### config.mk
export PLATFORM = ihp-sg13g2
export DESIGN_NAME = fft_frame_feeder_flat
export DESIGN_NICKNAME = d
export VERILOG_FILES = /design/src/rtl/fft_frame_feeder_if.sv /design/src/rtl/fft_frame_feeder.sv /design/src/flat_wrapper.sv
export SDC_FILE = /design/constraint.sdc
export NUM_CORES = 2
export LEC_CHECK = 0
export BUFFER_PORTS_ARGS = -buffer_cell sg13g2_buf_2
export CAP_MARGIN = 10
export CORE_UTILIZATION = 30
export DETAILED_ROUTE_END_ITERATION = 12
export SETUP_SLACK_MARGIN = 0.05
export SYNTH_ARGS = -nofsm -noshare
export SYNTH_HDL_FRONTEND = slang
export SYNTH_SLANG_ARGS = --single-unit
### constraint.sdc
create_clock -name clk -period 2.1 [get_ports clk]
set_clock_uncertainty 0.2 [all_clocks]
set_input_delay 0.42 -clock clk [delete_from_list [all_inputs] [get_ports clk]]
set_output_delay 0.42 -clock clk [all_outputs]
set_load 0.005 [all_outputs]
### src/rtl/fft_frame_feeder_if.sv
// Streaming link between fft_frame_feeder (master) and fft_analyzer (slave):
// start/status, sample handshake and the returned magnitude bin stream.
interface fft_frame_feeder_if #(
    parameter int unsigned DATA_WIDTH = 16,
    parameter int unsigned ADDR_W     = 6
);
    logic                  fft_start;
    logic                  fft_busy;
    logic                  fft_done;
    logic [DATA_WIDTH-1:0] fft_sample;
    logic                  fft_sample_valid;
    logic                  fft_sample_ready;
    logic [ADDR_W-1:0]     bin_index;
    logic [DATA_WIDTH-1:0] bin_magnitude;
    logic                  magnitude_valid;

    modport master (
        output fft_start, fft_sample, fft_sample_valid,
        input  fft_busy, fft_done, fft_sample_ready, bin_index, bin_magnitude, magnitude_valid
    );

    modport slave (
        input  fft_start, fft_sample, fft_sample_valid,
        output fft_busy, fft_done, fft_sample_ready, bin_index, bin_magnitude, magnitude_valid
    );
endinterface

### src/rtl/fft_frame_feeder.sv
// Captures one frame, streams it to the FFT analyzer, and publishes the returned
// magnitudes into a double-banked spectrum RAM for the host.
module fft_frame_feeder #(
    parameter int unsigned FFT_SIZE       = 64,
    parameter int unsigned DATA_WIDTH     = 16,
    parameter int unsigned ADDR_W         = 6,
    parameter int unsigned TIMEOUT_CYCLES = 16384
) (
    input  logic                  clk,
    input  logic                  reset,
    input  logic                  enable,
    input  logic                  arm,
    input  logic                  continuous,
    input  logic                  clear_status,
    input  logic [DATA_WIDTH-1:0] in_sample,
    input  logic                  in_valid,
    output logic                  in_ready,
    fft_frame_feeder_if.master    fft,
    input  logic [ADDR_W-1:0]     rd_addr,
    output logic [DATA_WIDTH-1:0] rd_data,
    output logic                  spectrum_valid,
    output logic [15:0]           frame_count,
    output logic                  busy,
    output logic                  overrun,
    output logic                  timeout_err
);
    localparam int unsigned CntW = $clog2(TIMEOUT_CYCLES + 1);
    localparam logic [ADDR_W-1:0] LastIdx     = ADDR_W'(FFT_SIZE - 1);
    localparam logic [ADDR_W:0]   BinsFull    = (ADDR_W + 1)'(FFT_SIZE);
    localparam logic [CntW-1:0]   TimeoutLast = CntW'(TIMEOUT_CYCLES - 1);

    typedef enum logic [2:0] {
        StIdle, StCapture, StStart, StFeed, StWaitDone, StPublish
    } state_e;

    state_e state;

    logic [DATA_WIDTH-1:0] frame_buf [FFT_SIZE];
    logic [DATA_WIDTH-1:0] spec_mem  [2*FFT_SIZE];

    logic [ADDR_W-1:0] wr_idx;
    logic [ADDR_W-1:0] rd_idx;
    logic [ADDR_W:0]   bins_received;
    logic [CntW-1:0]   wait_cnt;
    logic              bank_sel;

    logic [ADDR_W-1:0] rd_idx_nxt;
    logic              in_fire;
    logic              bin_wr;
    logic              ov_set;
    logic              to_set;
    logic              unused_busy;

    assign rd_idx_nxt  = rd_idx + 1'b1;
    assign in_fire     = (state == StCapture) && in_valid && in_ready;
    assign bin_wr      = fft.magnitude_valid &&
                         (state == StStart || state == StFeed || state == StWaitDone);
    assign ov_set      = in_valid && !in_ready && continuous && (state != StIdle);
    assign to_set      = enable && (state == StWaitDone) && !fft.fft_done &&
                         (wait_cnt == TimeoutLast);
    assign busy        = (state != StIdle);
    assign unused_busy = fft.fft_busy;

    always_ff @(posedge clk) begin
        if (reset) begin
            state                <= StIdle;
            in_ready             <= 1'b0;
            fft.fft_start        <= 1'b0;
            fft.fft_sample       <= '0;
            fft.fft_sample_valid <= 1'b0;
            wr_idx               <= '0;
            rd_idx               <= '0;
            bins_received        <= '0;
            wait_cnt             <= '0;
            bank_sel             <= 1'b0;
            spectrum_valid       <= 1'b0;
            frame_count          <= '0;
        end else if (!enable) begin
            state                <= StIdle;
            in_ready             <= 1'b0;
            fft.fft_start        <= 1'b0;
            fft.fft_sample_valid <= 1'b0;
        end else begin
            fft.fft_start <= 1'b0;
            if (bin_wr && bins_received != BinsFull) begin
                bins_received <= bins_received + 1'b1;
            end
            unique case (state)
                StIdle: begin
                    if (arm) begin
                        state    <= StCapture;
                        in_ready <= 1'b1;
                        wr_idx   <= '0;
                    end
                end
                StCapture: begin
                    if (in_fire) begin
                        if (wr_idx == LastIdx) begin
                            in_ready      <= 1'b0;
                            fft.fft_start <= 1'b1;
                            wr_idx        <= '0;
                            state         <= StStart;
                        end else begin
                            wr_idx <= wr_idx + 1'b1;
                        end
                    end
                end
                StStart: begin
                    // A bin arriving alongside start is the first of the new frame.
                    bins_received        <= {{ADDR_W{1'b0}}, fft.magnitude_valid};
                    rd_idx               <= '0;
                    fft.fft_sample       <= frame_buf[0];
                    fft.fft_sample_valid <= 1'b1;
                    state                <= StFeed;
                end
                StFeed: begin
                    if (fft.fft_sample_ready) begin
                        if (rd_idx == LastIdx) begin
                            fft.fft_sample_valid <= 1'b0;
                            wait_cnt             <= '0;
                            state                <= StWaitDone;
                        end else begin
                            rd_idx         <= rd_idx_nxt;
                            fft.fft_sample <= frame_buf[rd_idx_nxt];
                        end
                    end
                end
                StWaitDone: begin
                    if (fft.fft_done) begin
                        state <= StPublish;
                    end else if (wait_cnt == TimeoutLast) begin
                        state <= StIdle;
                    end else begin
                        wait_cnt <= wait_cnt + 1'b1;
                    end
                end
                StPublish: begin
                    if (bins_received == BinsFull) begin
                        bank_sel       <= ~bank_sel;
                        spectrum_valid <= 1'b1;
                        frame_count    <= frame_count + 16'd1;
                    end
                    if (continuous) begin
                        state    <= StCapture;
                        in_ready <= 1'b1;
                        wr_idx   <= '0;
                    end else begin
                        state <= StIdle;
                    end
                end
                default: state <= StIdle;
            endcase
        end
    end

    // Sticky status: a set in the same cycle as clear_status wins.
    always_ff @(posedge clk) begin
        if (reset) begin
            overrun     <= 1'b0;
            timeout_err <= 1'b0;
        end else begin
            if (clear_status) begin
                overrun     <= 1'b0;
                timeout_err <= 1'b0;
            end
            if (ov_set) overrun <= 1'b1;
            if (to_set) timeout_err <= 1'b1;
        end
    end

    always_ff @(posedge clk) begin
        if (in_fire) frame_buf[wr_idx] <= in_sample;
        if (bin_wr) spec_mem[{bank_sel, fft.bin_index}] <= fft.bin_magnitude;
    end

    // Host reads the bank not being written; a read in the flip cycle sees the old bank.
    always_ff @(posedge clk) begin
        if (reset) rd_data <= '0;
        else       rd_data <= spec_mem[{~bank_sel, rd_addr}];
    end
endmodule

### src/flat_wrapper.sv
// flat-port wrapper written by rule: the top's interface ports become plain ports
module fft_frame_feeder_flat 
#(
    parameter int unsigned FFT_SIZE       = 64,
    parameter int unsigned DATA_WIDTH     = 16,
    parameter int unsigned ADDR_W         = 6,
    parameter int unsigned TIMEOUT_CYCLES = 16384
)
  (clk, reset, enable, arm, continuous, clear_status, in_sample, in_valid, in_ready, rd_addr, rd_data, spectrum_valid, frame_count, busy, overrun, timeout_err, fft_fft_start, fft_fft_sample, fft_fft_sample_valid, fft_fft_busy, fft_fft_done, fft_fft_sample_ready, fft_bin_index, fft_bin_magnitude, fft_magnitude_valid);
  fft_frame_feeder_if #(.DATA_WIDTH(DATA_WIDTH), .ADDR_W(ADDR_W)) fft_i ();
  input  logic clk;
  input  logic reset;
  input  logic enable;
  input  logic arm;
  input  logic continuous;
  input  logic clear_status;
  input  logic [DATA_WIDTH-1:0] in_sample;
  input  logic in_valid;
  output logic in_ready;
  input  logic [ADDR_W-1:0] rd_addr;
  output logic [DATA_WIDTH-1:0] rd_data;
  output logic spectrum_valid;
  output logic [15:0] frame_count;
  output logic busy;
  output logic overrun;
  output logic timeout_err;
  output wire logic [$bits(fft_i.fft_start)-1:0] fft_fft_start;
  output wire logic [$bits(fft_i.fft_sample)-1:0] fft_fft_sample;
  output wire logic [$bits(fft_i.fft_sample_valid)-1:0] fft_fft_sample_valid;
  input wire logic [$bits(fft_i.fft_busy)-1:0] fft_fft_busy;
  input wire logic [$bits(fft_i.fft_done)-1:0] fft_fft_done;
  input wire logic [$bits(fft_i.fft_sample_ready)-1:0] fft_fft_sample_ready;
  input wire logic [$bits(fft_i.bin_index)-1:0] fft_bin_index;
  input wire logic [$bits(fft_i.bin_magnitude)-1:0] fft_bin_magnitude;
  input wire logic [$bits(fft_i.magnitude_valid)-1:0] fft_magnitude_valid;
  assign fft_fft_start = fft_i.fft_start;
  assign fft_fft_sample = fft_i.fft_sample;
  assign fft_fft_sample_valid = fft_i.fft_sample_valid;
  assign fft_i.fft_busy = fft_fft_busy;
  assign fft_i.fft_done = fft_fft_done;
  assign fft_i.fft_sample_ready = fft_fft_sample_ready;
  assign fft_i.bin_index = fft_bin_index;
  assign fft_i.bin_magnitude = fft_bin_magnitude;
  assign fft_i.magnitude_valid = fft_magnitude_valid;
  fft_frame_feeder #(.FFT_SIZE(FFT_SIZE), .DATA_WIDTH(DATA_WIDTH), .ADDR_W(ADDR_W), .TIMEOUT_CYCLES(TIMEOUT_CYCLES)) u_core (.clk(clk), .reset(reset), .enable(enable), .arm(arm), .continuous(continuous), .clear_status(clear_status), .in_sample(in_sample), .in_valid(in_valid), .in_ready(in_ready), .fft(fft_i), .rd_addr(rd_addr), .rd_data(rd_data), .spectrum_valid(spectrum_valid), .frame_count(frame_count), .busy(busy), .overrun(overrun), .timeout_err(timeout_err));
endmodule
### ihp-sg13g2_excerpts/config.mk
# Excerpt of ihp-sg13g2/config.mk
# A value set with ?= is a default, which the design's own settings replace.
export DONT_USE_CELLS += \
sg13g2_lgcp_1 \
sg13g2_sighold \
sg13g2_slgcp_1 \
sg13g2_dfrbp_2
export CORE_MARGIN ?= 17.5
export PLACE_DENSITY ?= 0.65
export MIN_ROUTING_LAYER    ?= Metal2
export MAX_ROUTING_LAYER    ?= Metal5
### ihp-sg13g2_excerpts/tech.lef
# Excerpt of ihp-sg13g2/lef/sg13g2_tech.lef
LAYER Metal2
  TYPE ROUTING ;
  DIRECTION VERTICAL ;
  PITCH 0.48 ;
  WIDTH 0.20 ;
END Metal2
LAYER Metal3
  TYPE ROUTING ;
  DIRECTION HORIZONTAL ;
  PITCH 0.42 ;
  WIDTH 0.20 ;
END Metal3
LAYER Metal4
  TYPE ROUTING ;
  DIRECTION VERTICAL ;
  PITCH 0.48 ;
  WIDTH 0.20 ;
END Metal4
LAYER Metal5
  TYPE ROUTING ;
  DIRECTION HORIZONTAL ;
  PITCH 0.42 ;
  WIDTH 0.20 ;
END Metal5
# Excerpt of ihp-sg13g2/lef/sg13g2_stdcell.lef
SITE CoreSite
  CLASS CORE ;
  SIZE 0.48 BY 3.78 ;
END CoreSite
### ihp-sg13g2_excerpts/setRC.tcl
# Excerpt of ihp-sg13g2/setRC.tcl
# kohm/um and pF/um, for estimates until the routed wires are extracted.
set_layer_rc -layer Metal2 -resistance 2.53519E-03 -capacitance 1.69121E-04
set_layer_rc -layer Metal3 -resistance 1.54329E-03 -capacitance 1.82832E-04
set_layer_rc -layer Metal4 -resistance 6.31424E-04 -capacitance 1.66454E-04
set_layer_rc -layer Metal5 -resistance 6.84051E-04 -capacitance 8.57431E-05
set_wire_rc -signal -resistance 2.07259E-03 -capacitance 1.73072E-04
set_wire_rc -clock -resistance 2.48603E-03 -capacitance 1.44812E-04
### ihp-sg13g2_excerpts/cells.lib
/* An excerpt, not the whole library; the values are those that the flow read. Cells: for some kinds
   of gate, the type with the most instances after synthesis. It also covers part of the worst setup
   path after layout. Some of that path's arcs have their delay table, in full. Everything else is
   left out. */
/* ihp-sg13g2/lib/sg13g2_stdcell_typ_1p20V_25C.lib */
library (sg13g2_stdcell_typ_1p20V_25C) {
  delay_model : table_lookup;
  capacitive_load_unit (1,pf);
  leakage_power_unit : "1pW";
  time_unit : "1ns";
  voltage_unit : "1V";
  nom_temperature : 25;
  nom_voltage : 1.2;
  operating_conditions (sg13g2_stdcell_typ_1p20V_25C) {
    process : 1;
    temperature : 25;
    voltage : 1.2;
  }
  lu_table_template (TIMING_DELAY_7x7ds1) {
    variable_1 : input_net_transition;
    variable_2 : total_output_net_capacitance;
  }
  cell (sg13g2_buf_1) {
    area : 7.2576;
    cell_leakage_power : 110.317;
    pin (X) {
      direction : "output";
      function : "A";
    }
    pin (A) {
      direction : "input";
      capacitance : 0.00226339;
    }
  }
  cell (sg13g2_buf_4) {
    area : 14.5152;
    pin (X) {
      direction : "output";
      function : "A";
      timing () {
        related_pin : "A";
        timing_sense : positive_unate;
        timing_type : combinational;
        cell_fall (TIMING_DELAY_7x7ds1) {
          index_1 ("0.0186, 0.0966, 0.174, 0.3294, 0.6408, 1.263, 2.5074");
          index_2 ("0.001, 0.0936, 0.156, 0.2592, 0.432, 0.72, 1.2");
          values ( \
            "0.0624446, 0.126646, 0.162059, 0.219971, 0.3164, 0.47678, 0.744084", \
            "0.0998451, 0.165055, 0.200625, 0.258456, 0.354944, 0.515315, 0.782426", \
            "0.124525, 0.191821, 0.227359, 0.285247, 0.381483, 0.541902, 0.809068", \
            "0.159644, 0.231784, 0.267445, 0.325087, 0.421314, 0.581694, 0.848629", \
            "0.206049, 0.287523, 0.324136, 0.381138, 0.476863, 0.636349, 0.903047", \
            "0.260422, 0.356317, 0.393672, 0.451581, 0.546171, 0.704788, 0.970741", \
            "0.316414, 0.433542, 0.476436, 0.536923, 0.632485, 0.792146, 1.05667" \
          );
        }
      }
    }
    pin (A) {
      direction : "input";
      capacitance : 0.00370215;
    }
  }
  cell (sg13g2_dfrbpq_1) {
    area : 48.9888;
    cell_leakage_power : 510.516;
    pin (Q) {
      direction : "output";
      function : "IQ";
    }
    pin (CLK) {
      direction : "input";
      capacitance : 0.00276968;
    }
    pin (D) {
      direction : "input";
      capacitance : 0.00141962;
    }
    pin (RESET_B) {
      direction : "input";
      capacitance : 0.00508666;
    }
    ff (IQ,IQN) {
      clear : "RESET_B'";
      clocked_on : "CLK";
      next_state : "D";
    }
  }
  cell (sg13g2_mux2_1) {
    area : 18.144;
    cell_leakage_power : 246.339;
    pin (X) {
      direction : "output";
      function : "(!S*A0)+(S*A1)";
    }
    pin (A0) {
      direction : "input";
      capacitance : 0.00278055;
    }
    pin (A1) {
      direction : "input";
      capacitance : 0.00288461;
    }
    pin (S) {
      direction : "input";
      capacitance : 0.00505031;
    }
  }
  cell (sg13g2_o21ai_1) {
    area : 9.072;
    pin (Y) {
      direction : "output";
      function : "!((A1+A2)*B1)";
      timing () {
        related_pin : "A1";
        timing_sense : negative_unate;
        timing_type : combinational;
        cell_rise (TIMING_DELAY_7x7ds1) {
          index_1 ("0.0186, 0.0966, 0.174, 0.3294, 0.6408, 1.263, 2.5074");
          index_2 ("0.001, 0.0234, 0.039, 0.0648, 0.108, 0.18, 0.3");
          values ( \
            "0.0668415, 0.223627, 0.330984, 0.508018, 0.804765, 1.29807, 2.12143", \
            "0.0953483, 0.256032, 0.363672, 0.540956, 0.837477, 1.33134, 2.15476", \
            "0.113884, 0.283765, 0.391799, 0.569293, 0.86581, 1.36012, 2.18272", \
            "0.14018, 0.334521, 0.447091, 0.626565, 0.923634, 1.41808, 2.24234", \
            "0.177062, 0.419033, 0.545726, 0.737104, 1.04045, 1.5361, 2.35958", \
            "0.230108, 0.545586, 0.69841, 0.92049, 1.25197, 1.76604, 2.59242", \
            "0.311662, 0.729801, 0.929623, 1.20332, 1.59581, 2.17108, 3.04503" \
          );
        }
      }
    }
    pin (A1) {
      direction : "input";
      capacitance : 0.00337155;
    }
    pin (A2) {
      direction : "input";
      capacitance : 0.0033406;
    }
    pin (B1) {
      direction : "input";
      capacitance : 0.00320963;
    }
  }
  cell (sg13g2_xnor2_1) {
    area : 14.5152;
    pin (Y) {
      direction : "output";
      function : "!(A^B)";
      timing () {
        related_pin : "B";
        timing_sense : non_unate;
        timing_type : combinational;
        cell_rise (TIMING_DELAY_7x7ds1) {
          index_1 ("0.0186, 0.0966, 0.174, 0.3294, 0.6408, 1.263, 2.5074");
          index_2 ("0.001, 0.0234, 0.039, 0.0648, 0.108, 0.18, 0.3");
          values ( \
            "0.04714, 0.18021, 0.270233, 0.418857, 0.667403, 1.08137, 1.77114", \
            "0.0754391, 0.216223, 0.306536, 0.455278, 0.70431, 1.11826, 1.80917", \
            "0.0931871, 0.250497, 0.341779, 0.490536, 0.739384, 1.15429, 1.84316", \
            "0.117208, 0.310498, 0.410206, 0.56315, 0.812356, 1.22616, 1.91621", \
            "0.149833, 0.402467, 0.524303, 0.697577, 0.959387, 1.37655, 2.06584", \
            "0.191337, 0.52849, 0.685582, 0.903255, 1.20989, 1.66133, 2.36013", \
            "0.243792, 0.692733, 0.905899, 1.19166, 1.58563, 2.13011, 2.91259" \
          );
        }
      }
    }
    pin (A) {
      direction : "input";
      capacitance : 0.00562179;
    }
    pin (B) {
      direction : "input";
      capacitance : 0.00508831;
    }
  }
}
; Cells and area after synthesis, for the excerpt's cell types
[synth_cell_usage]
columns = cell_type, count, area_um2
row1 = dfrbpq_1, 3164, 155000.6
row2 = mux2_1, 3149, 57135.5
row3 = buf_1, 564, 4093.3
row4 = buf_4, 208, 3019.2
row5 = o21ai_1, 116, 1052.4
row6 = xnor2_1, 13, 188.7
row7 = types not in the excerpt (31), 2337, 47919.4
row8 = total, 9551, 268408.9

; Slew, load and delay along the final worst setup path
; Extracted parasitics: loads include the wires, and delays are computed at the effective capacitance, not at the whole load.
[layout_launch]
path_kind = register to register
launch_clock_arrival_ns = 0.5270
[layout_path_arcs]
columns = cell_type, arc, edge_in_out, wire_delay_in_ns, input_slew_ns, load_cap_pF, cell_delay_ns
row1 = dfrbpq_2, CLK to Q, rise to rise, 0.0000, 0.0270, 0.0539, 0.2526
row2 = and2_2, A to X, rise to rise, 0.0013, 0.1164, 0.0185, 0.1552
row3 = buf_8, A to X, rise to rise, 0.0001, 0.0558, 0.0239, 0.0829
row4 = xnor2_1, B to Y, rise to rise, 0.0004, 0.0266, 0.0086, 0.0953
row5 = buf_2, A to X, rise to rise, 0.0001, 0.1006, 0.0167, 0.1191
row6 = buf_8, A to X, rise to rise, 0.0003, 0.0467, 0.0323, 0.0816
row7 = buf_8, A to X, rise to rise, 0.0006, 0.0298, 0.0388, 0.0756
row8 = buf_2, A to X, rise to rise, 0.0017, 0.0321, 0.0128, 0.0806
row9 = o21ai_1, A1 to Y, rise to fall, 0.0001, 0.0369, 0.0064, 0.0760
row10 = buf_4, A to X, fall to fall, 0.0001, 0.0566, 0.0364, 0.1047
row11 = a221oi_1, A2 to Y, fall to rise, 0.0018, 0.0422, 0.0256, 0.3465
row12 = a21oi_1, B1 to Y, rise to fall, 0.0010, 0.3715, 0.0049, 0.0984
row13 = o21ai_1, A1 to Y, fall to rise, 0.0000, 0.0936, 0.0068, 0.1356
row14 = and3_1, A to X, rise to rise, 0.0001, 0.1038, 0.0065, 0.1426
[layout_path_end]
t_arrival_ns = 2.3814
t_required_ns = 2.3067
setup_slack_ns = -0.0747

==> summary.md <==
After synthesis the cells add up to 0.268 mm². Clock-pin slew was measured on the worst setup and hold paths at 0.03 ns. Once the floorplan was initialized, standard cells occupied 30.2% of the core.

The logs give 95,291 for the via count of the first global-routing pass and 0 for the number of tap cells inserted. Setup repair after global routing could not meet its margin everywhere. The top cell types in the final layout, fill and taps aside, are sg13g2_tiehi (3,164), sg13g2_dfrbpq_1 (3,161), sg13g2_mux2_1 (3,141). The die is 981 µm wide.

The number of search-and-repair iterations in the first detailed-routing pass is 6, and the row count is 249. The number of clock buffers added by TritonCTS is 465. For the routability-driven placement congestion ratio, the log shows 0.482. Maximum resistive drop on vdd: 9530 µV.

Number of pins exceeding their max-slew limit in the final report: 0. Static leakage power: 37.2 µW. For the aggregate routed wire length, the log shows 569,000 µm. The run finished, with violations left.

The final hold slack came out at 0.0789 ns. TritonCTS built the clock tree. The top fanout value on the critical path is 5. The area of combinational cells with multiple inputs is 0.102 mm², and the aggregate global routing overflow is 0.

The cell area power density is 415 mW/mm², and the area of the die is 0.962 mm². The critical path in this run is classified as flop to flop. For the first-pass GRT wire length, the log shows 811,000 µm.

After detailed placement, the total cell area comes to 0.309 mm². For the vias after detailed routing, the log shows 86,925. Port buffering added 108 buffers. The post-route minimum period is 2.17 ns. Clock tree synthesis found a total of 3,164 sinks.

Path category of the worst min-delay check: flop to flop. The tools report the endpoint of the worst register-to-register path as u_core.fft.fft_sample[2]. CTS placed an instance of sg13g2_buf_16 at the clock tree root. The number of synthesized register bits was 3,164. The placeable core region was 0.890 mm².

Entering global routing, the biggest net connects 17 pins. The number of antenna violations at the first check in global routing was 13. The detailed router finished its first iteration with 4,113 violations. Cells with a size suffix above 1 make up 14.7% of the layout. The floorplan die height works out to 981 µm. The tool flagged a number of max-cap violations equal to 0. The HPWL after detailed placement came out at 432,000 µm. At the pin with the least slew margin, the transition time is 0.471 ns.

The most used flip-flop cell after synthesis is sg13g2_dfrbpq_1. The level count of the clock H-tree is 6, and the number of cells traversed by the worst register-to-register path is 13. The mean area per synthesized cell came out at 28.1 µm². Count of antenna-violating nets left after detailed routing: 0. Summed area of non-filler cells in the final layout: 0.339 mm². The clock passes through at most 4 buffers. The count of yosys warnings during synthesis came out at 1. The tools report the source of the critical timing path as u_core.rd_idx[1]. The most common library cell in the layout ignoring fill and taps is sg13g2_tiehi. Summing all flip-flop and latch instances after layout gives 0.155 mm². Critical path arrival: 2.38 ns.

Routed via count divided by cell count: 6.02. The most critical setup path has its endpoint at u_core.fft.fft_sample[2]. The worst setup path is captured at a flop.

The clock network latency to the later pin of the worst-skew pair is 0.53 ns, and the number of primary I/O pins is 110. The final setup violation count came out at 4. The logs give 5 for the max-fanout violation count and 81.2% for the worst relative slew slack. For the share of the yosys chip area belonging to registers, the log shows 57.7%.

From synthesis to final layout, the design area changed by 26.4%. Average wire per standard cell: 39.4 µm. The worst path required time is 2.31 ns. The startpoint type of the worst setup path was a flop. The netlist uses 37 different library cells. After detailed routing, the number of remaining DRC violations is 0.

The checks that failed: max-fanout violations, negative setup slack. The logs give 0 for the hold violation count in the final report and 0.460 GHz for the highest clock rate. The filler cell count came out at 51,657.

Register-to-register path setup slack: -0.07 ns. The cell count of the worst hold path came out at 2. Synthesis produced 9,551 cells. The share of the cycle needed by the critical path after routing is 104%. Aggregate global-route resource usage: 7.31%.

The setup slack of the critical path after layout was -0.0747 ns. In this run the critical register-to-register path is launched from u_core.rd_idx[1]. For the number of nets at the end of the flow, the log shows 14,428.
per-stage QoR:
stage	TNS (ns)	worst slack, ns	cells	power (µW)	utilization, %
2_1_floorplan	0	0.0526	12714	85600	-
3_3_place_gp	-23.41	-0.913	13733	87000	34.7
3_5_place_dp	-33.07	-0.857	13735	87000	34.7
4_1_cts	-0.448	-0.0320	14329	141000	37.7
5_1_grt	-85.71	-0.187	14432	144000	38.1
6_report	-0.214	-0.0747	14433	141000	38.1
sequential cells by signal (all words and copies together), names as in the netlist:
register and flops:
u_core.frame_count 16, u_core.wait_cnt 15, u_core.fft.fft_sample 16, u_core.overrun 1, u_core.rd_idx 6, u_core.frame_buf 1024
u_core.spectrum_valid 1, u_core.fft.fft_start 1, u_core.fft.fft_sample_valid 1, u_core.in_ready 1, u_core.state 3, u_core.rd_data 16
u_core.timeout_err 1, u_core.spec_mem 2048, u_core.bins_received 7, u_core.bank_sel 1, u_core.wr_idx 6
cell families after synthesis:
family / share of synthesized area (%)
buf+inv: 4.63
flops: 57.7
mux: 33.9
simple gates: 2.35
xor+xnor: 0.130
other cells: 0.00270
compound gates: 1.27
worst min path at each step:
| stage | startpoint | endpoint | slack (ns) |
|---|---|---|---|
| floorplan | u_core.wait_cnt[14] | u_core.wait_cnt[14] | 0.05 |
| global placement | u_core.wait_cnt[14] | u_core.wait_cnt[14] | 0.07 |
| detailed placement | u_core.wait_cnt[14] | u_core.wait_cnt[14] | 0.07 |
| CTS | fft_bin_magnitude[11] | u_core.spec_mem[102][11] | 0.001 |
| global route | clear_status | u_core.timeout_err | 0.02 |
| finish | u_core.wait_cnt[14] | u_core.wait_cnt[14] | 0.08 |
report_power, final:
part | internal [µW] | switching (µW) | total, µW
Combinational | 2060 | 2390 | 4440
Clock | 35700 | 18800 | 54500
Sequential | 82000 | 125 | 82100
Total | 120000 | 21300 | 141000
final cells by class:
type | instances | share of cell area (%)
multi-input cells | 5150 | 29.9
tie cells | 3164 | 6.77
repair buffers | 2386 | 10.6
diodes | 6 | 0.00962
clock buffers | 517 | 6.91
inverters | 42 | 0.0679
clock inverters | 4 | 0.00642
flip-flops and latches | 3164 | 45.7
Yosys cell counts (3+ instances only):
cell type / count / area, µm²
sg13g2_nand3b_1: 9 / 114
sg13g2_a21o_1: 8 / 102
sg13g2_o21ai_1: 116 / 1050
sg13g2_mux2_1: 3149 / 57100
sg13g2_nor2_1: 239 / 1730
sg13g2_nand2_1: 189 / 1370
sg13g2_buf_4: 208 / 3020
sg13g2_buf_1: 564 / 4090
sg13g2_nand3_1: 86 / 780
sg13g2_or2_1: 20 / 181
sg13g2_and3_1: 13 / 165
sg13g2_a221oi_1: 42 / 610
sg13g2_nor3_1: 28 / 254
sg13g2_buf_8: 87 / 2050
sg13g2_nand4_1: 29 / 316
sg13g2_a21oi_1: 101 / 916
sg13g2_nor4_1: 9 / 98.0
sg13g2_nand2b_1: 40 / 363
sg13g2_nor2b_1: 38 / 345
sg13g2_buf_2: 335 / 3040
sg13g2_xor2_1: 11 / 160
sg13g2_xnor2_1: 13 / 189
sg13g2_mux4_1: 886 / 33800
sg13g2_inv_1: 41 / 223
sg13g2_and2_1: 42 / 381
sg13g2_dfrbpq_1: 3164 / 155000
sg13g2_a22oi_1: 68 / 738
sg13g2_nor3_2: 3 / 49.0
sg13g2_and4_1: 3 / 43.5
worst max-delay path: stages, from the launching register on:
cell and delay, ns:
sg13g2_dfrbpq_2 0.25, sg13g2_and2_2 0.16, sg13g2_buf_8 0.08, sg13g2_xnor2_1 0.10, sg13g2_buf_2 0.12, sg13g2_buf_8 0.08, sg13g2_buf_8 0.08, sg13g2_buf_2 0.08
sg13g2_o21ai_1 0.08, sg13g2_buf_4 0.10, sg13g2_a221oi_1 0.35, sg13g2_a21oi_1 0.10, sg13g2_o21ai_1 0.14, sg13g2_and3_1 0.14
routing by layer:
metal	global-route usage, %	part of all wire, %	wire (µm)	vias up
Metal2	16.9	52	293000	40611
Metal3	12.5	46	264000	1142
Metal5	0.0434	0.16	887	-
Metal1	-	-	-	45137
Metal4	0.131	1.9	10600	35
repair_timing:
item | CTS | global route
gates resized for setup | 321 | 341
hold endpoints to repair | 248 | 0
hold buffers | 35 | 0
endpoints found under the setup margin | 1220 | 2094
setup buffers | 39 | 109
pin swaps | 28 | 90
(Power assumes the default switching activity.)
